`src/rtl/csr_read_arb.sv`:
```
// Two-requester round-robin arbiter for counter CSR reads.
// Each requester has a shadow of the high half so a lo/hi pair reads atomically.
module csr_read_arb (
  input  logic        clk,
  input  logic        rst,
  input  logic        req0_valid,
  input  logic [11:0] req0_addr,
  output logic        req0_ready,
  input  logic        req1_valid,
  input  logic [11:0] req1_addr,
  output logic        req1_ready,
  output logic        rsp0_valid,
  output logic [31:0] rsp0_data,
  output logic        rsp0_err,
  output logic        rsp1_valid,
  output logic [31:0] rsp1_data,
  output logic        rsp1_err,
  output logic        cnt_rd,
  output logic        cnt_sel,
  input  logic [63:0] cnt_data
);

  typedef enum logic [1:0] {
    IDLE,
    ISSUE,
    CAPTURE,
    RESP
  } state_e;

  state_e state_q;

  logic last_q;
  logic id_q;
  logic cid_q;
  logic hi_q;

  logic [1:0]       sh_v_q;
  logic [1:0]       sh_tag_q;
  logic [1:0][31:0] sh_val_q;

  logic [1:0]       rsp_v_q;
  logic [1:0]       rsp_err_q;
  logic [1:0][31:0] rsp_data_q;

  logic        any;
  logic        gnt;
  logic [11:0] addr;
  logic        legal;
  logic        acc_cid;
  logic        acc_hi;
  logic        hit;
  logic        idle;

  always_comb begin
    any     = req0_valid | req1_valid;
    gnt     = (req0_valid & req1_valid) ? ~last_q : req1_valid;
    addr    = gnt ? req1_addr : req0_addr;
    acc_cid = addr[1];
    acc_hi  = addr[7];
    legal   = (addr == 12'hC00) | (addr == 12'hC02) |
              (addr == 12'hC80) | (addr == 12'hC82);
    hit     = acc_hi & sh_v_q[gnt] & (sh_tag_q[gnt] == acc_cid);
    idle    = (state_q == IDLE) & ~rst;
  end

  assign req0_ready = idle & any & ~gnt;
  assign req1_ready = idle & any & gnt;

  assign cnt_rd  = (state_q == ISSUE);
  assign cnt_sel = cnt_rd & cid_q;

  assign rsp0_valid = rsp_v_q[0];
  assign rsp0_data  = rsp_data_q[0];
  assign rsp0_err   = rsp_err_q[0];
  assign rsp1_valid = rsp_v_q[1];
  assign rsp1_data  = rsp_data_q[1];
  assign rsp1_err   = rsp_err_q[1];

  always_ff @(posedge clk or posedge rst) begin
    if (rst) begin
      state_q    <= IDLE;
      last_q     <= 1'b1;
      id_q       <= 1'b0;
      cid_q      <= 1'b0;
      hi_q       <= 1'b0;
      sh_v_q     <= '0;
      sh_tag_q   <= '0;
      sh_val_q   <= '0;
      rsp_v_q    <= '0;
      rsp_err_q  <= '0;
      rsp_data_q <= '0;
    end else begin
      unique case (state_q)
        IDLE: begin
          if (any) begin
            last_q <= gnt;
            id_q   <= gnt;
            cid_q  <= acc_cid;
            hi_q   <= acc_hi;
            if (!legal) begin
              rsp_v_q[gnt]    <= 1'b1;
              rsp_err_q[gnt]  <= 1'b1;
              rsp_data_q[gnt] <= '0;
              state_q         <= RESP;
            end else if (hit) begin
              rsp_v_q[gnt]    <= 1'b1;
              rsp_data_q[gnt] <= sh_val_q[gnt];
              sh_v_q[gnt]     <= 1'b0;
              state_q         <= RESP;
            end else begin
              state_q <= ISSUE;
            end
          end
        end
        ISSUE: begin
          state_q <= CAPTURE;
        end
        CAPTURE: begin
          rsp_v_q[id_q] <= 1'b1;
          // Low-half reads park the high half for an atomic follow-up read.
          if (hi_q) begin
            rsp_data_q[id_q] <= cnt_data[63:32];
          end else begin
            rsp_data_q[id_q] <= cnt_data[31:0];
            sh_val_q[id_q]   <= cnt_data[63:32];
            sh_tag_q[id_q]   <= cid_q;
            sh_v_q[id_q]     <= 1'b1;
          end
          state_q <= RESP;
        end
        RESP: begin
          rsp_v_q    <= '0;
          rsp_err_q  <= '0;
          rsp_data_q <= '0;
          state_q    <= IDLE;
        end
      endcase
    end
  end

endmodule

```
`config.mk`:
```
export PLATFORM = asap7
export DESIGN_NAME = csr_read_arb
export DESIGN_NICKNAME = d
export VERILOG_FILES = /design/src/rtl/csr_read_arb.sv
export SDC_FILE = /design/constraint.sdc
export NUM_CORES = 1
export LEC_CHECK = 0
export BUFFER_PORTS_ARGS = -buffer_cell BUFx2_ASAP7_75t_R
export CORE_ASPECT_RATIO = 1.1
export CORE_UTILIZATION = 61
export CORNER = TC
export CTS_BUF_LIST = BUFx16f_ASAP7_75t_R
export CTS_CLUSTER_DIAMETER = 30
export DETAILED_ROUTE_END_ITERATION = 7
export PLACE_DENSITY = 0.87
export SYNTH_ARGS = -nofsm -noshare
export SYNTH_HDL_FRONTEND = slang
export SYNTH_SLANG_ARGS = --single-unit
```
`constraint.sdc`:
```
# times in ps, capacitances in fF
create_clock -name clk -period 1518 [get_ports clk]
set_input_delay 151.8 -clock clk [delete_from_list [all_inputs] [get_ports clk]]
set_output_delay 151.8 -clock clk [all_outputs]
set_load 5 [all_outputs]
```
# After elaboration in Yosys (flattened, before gate mapping)
# Index checks and enable logic that the tools add are counted.
# op_classes
n_lt_le_gt_ge,4
n_eq_ne,14
n_mux,42
bitwise,24
n_reduce_logical,11
# op_table
operator,n
64-bit bitwise mux,4
64-bit two-way mux,4
64-bit case mux with 3 select lines,1
32-bit two-way mux,4
64-bit AND,1
32-bit demux with 1-bit select,2
64-bit NOT,1
12-bit == test (second input constant),4
2-bit two-way mux,12
12-bit two-way mux,1
2-bit inequality test (second input constant),5
1-bit AND,8
2-bit bitwise OR,4
2-bit case mux with 2 select lines,2
2-bit case mux with 4 select lines,1
1-bit two-way mux,7
2-bit case mux with 3 select lines,1
3-bit AND reduction,2
5-bit AND reduction,1
2-bit == test (second input constant),2
1-bit by 2-bit < comparator with 1-bit output (second input constant),2
1-bit NOT,4
1-bit bitwise OR,4
2-bit AND reduction,2
other kinds (12),16
# word_totals
regBits,142
inputBits,92

# Logic depth before layout (Yosys ltp)
# Gate-level depths: netlist of the first run.
# logic_depth
ltp_word,12
mapped_depth,9
depth_no_buf,6

# Worst setup path after synthesis of the first run
# No wires, ideal clock.
# synth_path
path_kind,in2out
start,in rst
end,out req0_ready
t_arrival_ps,705.5
path_slack_ps,660.7
path_stages,2
cell_sequence,INVx1 > AND3x1
# synth_between
elab_chain_cells,4
# synth_rtl
element,line_no,text
from (decl),5,"input logic rst,"
1-bit NOT,63,idle = (state_q == IDLE) & ~rst;
1-bit AND,63,
1-bit AND (2 in series),66,assign req0_ready = idle & any & ~gnt;
to (decl),8,"output logic req0_ready,"
# Every way passes these cells.

# Final worst setup path of the first run
# layout_path
start,reg state_q[1]
end,reg rsp_data_q (netlist bit rsp0_data[9])
# layout_between
elab_chain_cells,3
elab_cells_between_ends,8
cone_classes,eq/ne (4); mux (1); reduce/logical (3)
# layout_rtl
element,line_no,text
from (decl),30,state_e state_q;
from (signal assigned),81,state_q <= IDLE;
from (signal assigned),104,state_q <= RESP;
from (signal assigned),109,state_q <= RESP;
2-bit == test / 2-bit zero test (equally long branches),93,unique case (state_q)
"3-bit nonzero test (no line), or another cell as far along",-,
3-bit AND reduction (no line),-,
"to (signal, indexed assignment)",107,rsp_data_q[gnt] <= sh_val_q[gnt];
"to (signal, indexed assignment)",122,rsp_data_q[id_q] <= cnt_data[63:32];
"to (signal, indexed assignment)",124,rsp_data_q[id_q] <= cnt_data[31:0];
to (decl),43,logic [1:0][31:0] rsp_data_q;
# Parallel ways exist; a longest one is shown, timed or not.
# A chain may end at the register's enable or synchronous reset.

==> flow_summary.ini, run 1 <==
[cts]
cts_hold_buf = 0
numCtsBuffers = 17
htreeDepth = 4
cts_tree = built
ctsRootBufferMaster = BUFx16f
cts.clk_slew.worst_paths_ps = 11
clkLatencyLatePin_ps = 60
cts.sinks = 142
cts_setup_buffers = 0
clockBufferDepth = 2
cts_resized = 0

[detailed_routing]
num_vias = 8651
firstDrtPassIters = 4
vias_per_cell = 7.477
drc = 0
drt_iter0_markers = 255
wl_per_cell_um = 2.258
wirelength_um = 2612
m4_length_um = 388
ant_nets = 0
wl_m3_um = 1329
wl_m2_um = 808

[yosys]
yosysWarnings = 1
synth.avg_cell_area_um2 = 0.1498
synth.area.top_cells = DFFASRHQNx1, OA21x2, OAI22x1
syn_area_um2 = 116.1
synth-async-reset-ratio = 1.000
yosysUniqueCellTypes = 31
syn_inst = 775
yosys.area.top_type = DFFASRHQNx1
ys.flop_type = DFFASRHQNx1
ys_seq_elements = 142
ys_seq_area_frac = 0.4636
yosysTopAreaCellShare = 0.4636

[worst_setup_path]
crit_path_max_fanout = 56
cpPeakStageDelay_ps = 124
crit_type = register to register
cp_data_required_time_ps = 1546
crit_arrival_ps = 625
start_kind = register
end_kind = register
critPathSlowestCell = OR3x1
crit_chain = INVx2, AO211x2, OR3x1, NAND2x1, AO21x2, OAI22x1

[die]
core-area_um2 = 187.8
row_count = 53
die_h_um = 16.47
num_io_pins = 164
initial_core_util = 0.6184
die_w_um = 15.15
fp.dieArea_um2 = 249.6

[place]
port_buffers = 163
dp_hpwl_um = 1732
place.gp.congestion = 0.5678

[power]
powerDensity_mw_per_mm2 = 4635
clockPowerShare = 0.207
leakage_uw = 0.09671
p_sw_uw = 264.4
netSwitchingFraction = 0.4125
p_int_uw = 376.6
irDropWorstVdd_uv = 1484
seq_power_share = 0.327
comb_power_share = 0.465

[timing]
setup_viol_count_final = 0
finClkSkew_ps = 6.264
drv_slew = 0
slew_headroom = 0.1887
tns_ps = 0
clock.fmax_ghz = 1.676
post-route-period-util = 0.3931
worstMarginPinSlew_ps = 259.6
rsz0062_at_grt = no
hold_viol = 0
post-route-min-period_ps = 596.7

[status]
status = finished, final reports clean

[cells_and_area]
n_antenna_cell = 0
utilization = 0.7365
syn2layout_area_growth_pct = 19.11
layout-drive-gt1-share = 0.3825
fin_nets = 1130

[flow_run]
max_cap_viol_count = 0

[min_path]
min_path_type = register to register

[grt]
grt_pass1_wl_um = 4098
grt_usage = 0.1292
overflow = 0
grt_max_degree = 95
grt_pass1_vias = 7994
-- flip-flops by register name, indices dropped and copies added (netlist names) --
register   count
cid_q          1
hi_q           1
id_q           1
last_q         1
rsp0_data     32
rsp1_data     32
rsp_err_q      2
rsp_v_q        2
sh_tag_q       2
sh_v_q         2
sh_val_q      64
state_q        2
-- per-layer routing --
| layer | track usage | share of wire | up-vias |
|---|---|---|---|
| M5 | 0.03808 | 0.033 | 0 |
| M6 | 0 | 0 | 0 |
| M7 | 0 | 0 | - |
| M1 | - | - | 3091 |
| M2 | 0.2915 | 0.31 | 4649 |
| M3 | 0.2636 | 0.51 | 810 |
| M4 | 0.04185 | 0.15 | 101 |
-- path summary, 6_finish.rpt --
path,from,to,slack (ps),depth (start not counted)
worst min register to register,rsp1_data[14],rsp1_data[14],58,1
max in group asynchronous,rst,sh_val_q[0],1235,3
worst min-delay path,rsp1_data[14],rsp1_data[14],58,1
worst max register to register,state_q[1],rsp0_data[9],921,6
min in group asynchronous,rst,sh_val_q[13],108,2
worst max-delay path,state_q[1],rsp0_data[9],921,6
-- layout by cell type, fill, tap and decap left out, drive strengths merged, types with 16 or more instances in the layout --
master / Yosys / routed
OA22: 41 / 41
OR4: 54 / 54
DFFASRHQN: 142 / 142
AOI21: 16 / 16
BUF: 67 / 187
OAI22: 64 / 64
INV: 104 / 118
OA21: 98 / 98
OA211: 31 / 31
TIEHI: 1 / 142
NAND2: 95 / 95
AND2: 16 / 16
-- worst max-delay path: cells and delay by family (launching register included) --
family / cells / cell delay [ps]
buffers and inverters: 1 / 113
AOI/OAI and AO/OA: 3 / 200
and+or+nand+nor: 2 / 143
DFF: 1 / 95
-- power by group through the flow --
stage	combinational (uW)	clock (uW)	sequential [uW]
after floorplan	275	0	203
after global placement	290	0	210
after detailed placement	296	0	210
after CTS	298	133	209
after global routing	309	137	212
final	298	133	210
-- synth_stat cells, drive strengths merged, types with 12 or more instances --
master,n
AOI21,16
OA22,41
BUF,67
OR4,54
OA21,98
OA211,31
AND2,16
NAND2,95
INV,104
AO21,12
DFFASRHQN,142
OAI22,64
-- kinds of logic (layout without fill, tap and decap cells) --
group                     after synthesis  count (layout)  share of synthesized area
xor gates and xnor gates                2               2                   0.002762
DFF                                   142             142                     0.4636
other                                   1             142                  0.0003767
AOI/OAI and AO/OA                     268             268                     0.2837
buffers and inverters                 171             306                    0.09656
and+or+nand+nor                       191             191                     0.1531
-- metrics by stage --
| step | total power, uW | hold WS, ps | setup slack, ps | instance area (um^2) | instances |
|---|---|---|---|---|---|
| 6_report | 641.1 | 57.65 | 921.3 | 138.3 | 1157 |
| 4_1_cts | 639.7 | 57.48 | 927.4 | 138.3 | 1157 |
| 3_5_place_dp | 506.5 | 57.36 | 939.8 | 131.5 | 1125 |
| 2_1_floorplan | 477.6 | 55.09 | 660.7 | 122.3 | 916 |
| 5_1_grt | 658.4 | 58.09 | 906.3 | 138.3 | 1157 |
| 3_3_place_gp | 500.2 | 57.09 | 908.3 | 131.3 | 1124 |
-- layout make-up --
| type | instances | area (um^2) |
|---|---|---|
| tie cells | 142 | 6.211 |
| inverters | 104 | 4.607 |
| multi-input cells | 461 | 51.06 |
| flip-flops and latches | 142 | 53.83 |
| repair buffers | 170 | 12.67 |
| clock buffers | 17 | 5.453 |
| clock inverters | 15 | 1.385 |
| fillers | 905 | 49.47 |
| well taps | 106 | 3.091 |
Note: power is estimated with default switching activity, not from simulation.
==> run 2, diff against run 1 <==
--- a/config.mk
+++ b/config.mk
@@ -5,14 +5,15 @@
 export SDC_FILE = /design/constraint.sdc
 export NUM_CORES = 1
 export LEC_CHECK = 0
+export ABC_AREA = 1
 export BUFFER_PORTS_ARGS = -buffer_cell BUFx2_ASAP7_75t_R
 export CORE_ASPECT_RATIO = 1.1
-export CORE_UTILIZATION = 61
+export CORE_UTILIZATION = 59
 export CORNER = TC
 export CTS_BUF_LIST = BUFx16f_ASAP7_75t_R
 export CTS_CLUSTER_DIAMETER = 30
 export DETAILED_ROUTE_END_ITERATION = 7
-export PLACE_DENSITY = 0.87
+export PLACE_DENSITY = 0.83
 export SYNTH_ARGS = -nofsm -noshare
 export SYNTH_HDL_FRONTEND = slang
 export SYNTH_SLANG_ARGS = --single-unit
==> constraint.sdc (replaced) <==
# times in ps, capacitances in fF
create_clock -name clk -period 590 [get_ports clk]
set_input_delay 59 -clock clk [delete_from_list [all_inputs] [get_ports clk]]
set_output_delay 59 -clock clk [all_outputs]
set_load 5 [all_outputs]
==> flow_summary.ini, run 2 <==
[status]
status = finished, final reports clean

[timing]
finClkSkew_ps = 5.925
tns_ps = 0
drv_slew = 0
rsz0062_at_grt = no
hold_viol = 0
post-route-min-period_ps = 466.5
worstMarginPinSlew_ps = 251.8
setup_viol_count_final = 0
post-route-period-util = 0.7907
fin_ws_ps = 123.5
slew_headroom = 0.2130
clock.fmax_ghz = 2.144

[cells_and_area]
largest_reg_flops = 64
largest-register = sh_val_q
n_antenna_cell = 0
final_common_cell = NOR2x1
layout-drive-gt1-share = 0.2003
syn2layout_area_growth_pct = 16.24
fin_nets = 1468
final_cells = 1508
fillers = 1234
final_cell_mix = NOR2x1, BUFx2, DFFASRHQNx1, TIEHIx1, INVx1

[detailed_routing]
wirelength_um = 3374
wl_per_cell_um = 2.237
firstDrtPassIters = 4
ant_nets = 0
num_vias = 10920
wl_m2_um = 1052
drt_iter0_markers = 267
drc = 0
wl_m3_um = 1663
m4_length_um = 569
vias_per_cell = 7.243

[cts]
cts_tree = built
cts.clk_slew.worst_paths_ps = 12
cts_hold_buf = 0
ctsRootBufferMaster = BUFx16f
cts_resized = 0
clkLatencyLatePin_ps = 60
clockBufferDepth = 2
cts_setup_buffers = 0
numCtsBuffers = 17
htreeDepth = 4
cts.sinks = 142

[yosys]
ys_seq_elements = 142
synth_most_common_cell = NOR2x1
syn_inst = 1111
yosysUniqueCellTypes = 27
synth.area.top_cells = DFFASRHQNx1, NOR2x1, OAI21x1
synth-async-reset-ratio = 1.000
yosysWarnings = 1
yosysTopAreaCellShare = 0.3708
synth.avg_cell_area_um2 = 0.1307
syn_area_um2 = 145.2
ys.flop_type = DFFASRHQNx1
ys_seq_area_frac = 0.3708
yosys.area.top_type = DFFASRHQNx1
ys_top_cells_by_count = NOR2x1, DFFASRHQNx1, INVx1

[grt]
grt_pass1_vias = 9992
grt_pass1_wl_um = 5271
grt_usage = 0.1320
grt_max_degree = 69
overflow = 0

[power]
seq_power_share = 0.284
p_sw_uw = 878.7
comb_power_share = 0.536
netSwitchingFraction = 0.4709
leakage_uw = 0.1203
powerDensity_mw_per_mm2 = 11060
irDropWorstVdd_uv = 4890
p_int_uw = 987.3
clockPowerShare = 0.180

[worst_setup_path]
crit_path_max_fanout = 54
crit_type = register to register
end_kind = register
cp_data_required_time_ps = 628
crit_arrival_ps = 505
start_kind = register

[die]
die_w_um = 16.96
core-area_um2 = 241.4
fp.dieArea_um2 = 312.9
die_h_um = 18.45
num_io_pins = 164
row_count = 60
initial_core_util = 0.6013

[place]
dp_hpwl_um = 2282
port_buffers = 163
placed_cells = 1477
place.gp.congestion = 0.5566
place_ws_ps = 146.3

[min_path]
min_path_type = input pin to asynchronous set/reset pin

[flow_run]
max_cap_viol_count = 0
run 2: per-layer routing:
| layer | GRT usage | part of all wire | vias up |
|---|---|---|---|
| M7 | 0 | 0 | - |
| M6 | 0 | 0 | 0 |
| M5 | 0.02816 | 0.026 | 2 |
| M4 | 0.04351 | 0.17 | 102 |
| M3 | 0.2635 | 0.49 | 962 |
| M2 | 0.3141 | 0.31 | 5884 |
| M1 | - | - | 3973 |
run 2: cells by family after synthesis:
group | count (synthesis) | share of synthesized area
AOI/OAI and AO/OA | 339 | 0.2605
xor gates and xnor gates | 2 | 0.002210
buffers and inverters | 223 | 0.08898
DFF | 142 | 0.3708
other | 1 | 0.0003013
and+or+nand+nor | 404 | 0.2772
run 2: worst max-delay path, stage by stage, from the launching register on:
cell	delay, ps
DFFASRHQNx1	63
BUFx3	85
NOR2x1	57
NAND2x1	40
NOR2x1	64
BUFx6f	60
NOR2x1	20
AO21x1	20
run 2: power by group through the flow:
stage	clock, uW	sequential (uW)	combinational [uW]
after global routing	346	536	1040
final	336	530	1000
after global placement	0	530	985
after detailed placement	0	532	996
after floorplan	0	520	866
after CTS	336	529	999
run 2: layout make-up:
class,instances,area (um^2),share of cell area
sequential,142,53.83,0.3190
inverter,146,6.561,0.03888
clock buffer,17,5.453,0.03231
multi-input combinational,745,78.38,0.4645
clock inverter,14,0.9769,0.005789
tie,142,6.211,0.03681
timing repair buffer,182,13.84,0.08199
tap,120,3.499,0.02074
run 2: through the flow:
stage                     power (uW)  area [um^2]    util  hold WS, ps
final                           1866        168.7  0.6989        13.42
after global routing            1925        168.7  0.6989        13.59
after CTS                       1863        168.7  0.6989        14.70
after detailed placement        1528        162.3  0.6723        62.97
after global placement          1515        162.3  0.6723        61.93
after floorplan                 1386        151.4       -        56.41
run 2: path summary, 6_finish.rpt:
path / cells past startpoint / endpoint / slack, ps / from
worst min register to register: 1 / rsp_v_q[0] / 66 / rsp_v_q[0]
worst min-delay path: 2 / rsp1_data[8] / 13 / rst
max in group asynchronous: 3 / sh_val_q[8] / 414 / rst
worst max-delay path: 7 / sh_val_q[39] / 124 / state_q[1]
min in group clk: 2 / sh_val_q[29] / 24 / cnt_data[61]
worst max register to register: 7 / sh_val_q[39] / 124 / state_q[1]
==> run 3, diff against run 2 <==
--- a/config.mk
+++ b/config.mk
@@ -8,12 +8,12 @@
 export ABC_AREA = 1
 export BUFFER_PORTS_ARGS = -buffer_cell BUFx2_ASAP7_75t_R
 export CORE_ASPECT_RATIO = 1.1
-export CORE_UTILIZATION = 59
+export CORE_UTILIZATION = 53
 export CORNER = TC
 export CTS_BUF_LIST = BUFx16f_ASAP7_75t_R
 export CTS_CLUSTER_DIAMETER = 30
 export DETAILED_ROUTE_END_ITERATION = 7
-export PLACE_DENSITY = 0.83
+export PLACE_DENSITY = 0.79
 export SYNTH_ARGS = -nofsm -noshare
 export SYNTH_HDL_FRONTEND = slang
 export SYNTH_SLANG_ARGS = --single-unit
==> constraint.sdc (replaced) <==
# times in ps, capacitances in fF
create_clock -name clk -period 425 [get_ports clk]
set_input_delay 42.5 -clock clk [delete_from_list [all_inputs] [get_ports clk]]
set_output_delay 42.5 -clock clk [all_outputs]
set_load 5 [all_outputs]
==> flow_summary.ini, run 3 (same netlist as run 2, synthesis figures left out) <==
[min_path]
hold_depth = 2
min_path_type = input pin to register

[place]
place_area_um2 = 163.7
dp_hpwl_um = 2386
place.gp.congestion = 0.5570
port_buffers = 163

[flow_run]
max_cap_viol_count = 0

[worst_setup_path]
cp_data_required_time_ps = 465
crit_arrival_ps = 433
end_kind = register
crit_type = register to register
r2r_slack_ps = 32
crit_start = last_q
start_kind = register
r2r_end = rsp0_data[5]
timing.rr.start = last_q
crit_end = rsp0_data[5]
r2r_cells = 11
crit_path_max_fanout = 27

[cts]
htreeDepth = 4
cts.clk_slew.worst_paths_ps = 13
cts_hold_buf = 1
cts_setup_buffers = 0
clkLatencyLatePin_ps = 61
cts_tree = built
cts.sinks = 142
clockBufferDepth = 2
cts_resized = 0
numCtsBuffers = 17
ctsRootBufferMaster = BUFx16f

[detailed_routing]
drt_iter0_markers = 215
num_vias = 11000
wl_per_cell_um = 2.213
wirelength_um = 3380
ant_nets = 0
firstDrtPassIters = 6
drc = 0
vias_per_cell = 7.202

[grt]
grt_pass1_wl_um = 5272
grt_pass1_vias = 10070
overflow = 0
grt_max_degree = 66
grt_usage = 0.1203

[cells_and_area]
largest-register = sh_val_q
final_area_um2 = 170.4
syn2layout_area_growth_pct = 17.38
fillers = 1397
layout-drive-gt1-share = 0.2077
final_cell_mix = NOR2x1, BUFx2, DFFASRHQNx1, TIEHIx1, INVx1
n_antenna_cell = 0
final_common_cell = NOR2x1
utilization = 0.6375
largest_reg_flops = 64
fin_nets = 1480

[die]
core-area_um2 = 267.3
num_io_pins = 164
die_h_um = 19.36
fp.dieArea_um2 = 344.2
die_w_um = 17.78
row_count = 63
initial_core_util = 0.5431

[timing]
slew_headroom = 0.2608
post-route-min-period_ps = 392.8
whs_ps = 5.383
clock.fmax_ghz = 2.546
finClkSkew_ps = 6.679
setup_viol_count_final = 0
post-route-period-util = 0.9243
rsz0062_at_grt = no
worstMarginPinSlew_ps = 236.6
hold_viol = 0
tns_ps = 0
drv_slew = 0

[power]
finalPower_uw = 2614
powerDensity_mw_per_mm2 = 15340
leakage_uw = 0.1231
irDropWorstVdd_uv = 6549

[status]
status = finished, final reports clean
==> run 3: changes by cell type in the layout (fill, tap and decap cells not counted) <==
cell / delta
INVx4: +3
BUFx6f: +4
INVx5: +1
BUFx3: +7
INVx2: -2
INVx3: -2
BUFx2: +1
INVx6: +1
==> run 3: final cells by class <==
cell class	count	area (um^2)	share of cell area
multi-input combinational	745	78.38	0.4600
sequential	142	53.83	0.3159
timing repair buffer	194	15.10	0.08864
inverter	146	6.561	0.03850
tie	142	6.211	0.03645
clock buffer	17	5.453	0.03200
tap	126	3.674	0.02156
clock inverter	15	1.196	0.007016
==> run 3: per-stage QoR <==
| step | setup WS, ps | std cells |
|---|---|---|
| global placement | 49.87 | 1494 |
| floorplan | 40.45 | 1252 |
| finish | 32.19 | 1527 |
| CTS | 37.73 | 1527 |
| detailed placement | 38.34 | 1494 |
| global route | 19.73 | 1527 |
==> run 3: metal layers <==
layer	routed length, um	track usage	part of all wire	vias to the layer above
M7	0	0	0	-
M6	0	0	0	0
M5	101	0.02677	0.030	0
M4	459	0.03305	0.14	113
M3	1626	0.2390	0.48	880
M2	1193	0.2899	0.35	6007
M1	-	-	-	3998
==> run 3: report_power, final <==
part	leakage (uW)	switching, uW	internal (uW)
registers	0.0227	138	601
logic	0.0904	899	495
clock network	0.0100	193	287
==> run 3: worst max-delay path: stages, from the launching register on <==
cell         delay, ps
DFFASRHQNx1         62
INVx1               17
AOI21x1             39
NOR2x2              28
NAND2x2             27
NAND2x2             32
INVx4               14
BUFx3               61
NOR2x1              30
OAI21x1             22
NAND3x1             14
NAND2x1             14
==> run 3: worst min path at each step <==
stage	start	end	slack, ps
2_1_floorplan	cnt_data[54]	sh_val_q[22]	50
3_3_place_gp	rsp_v_q[1]	rsp_v_q[1]	59
3_5_place_dp	rsp_v_q[0]	rsp_v_q[0]	61
4_1_cts	cnt_data[58]	sh_val_q[58]	1
5_1_grt	cnt_data[60]	sh_val_q[60]	3
6_report	cnt_data[60]	sh_val_q[60]	5
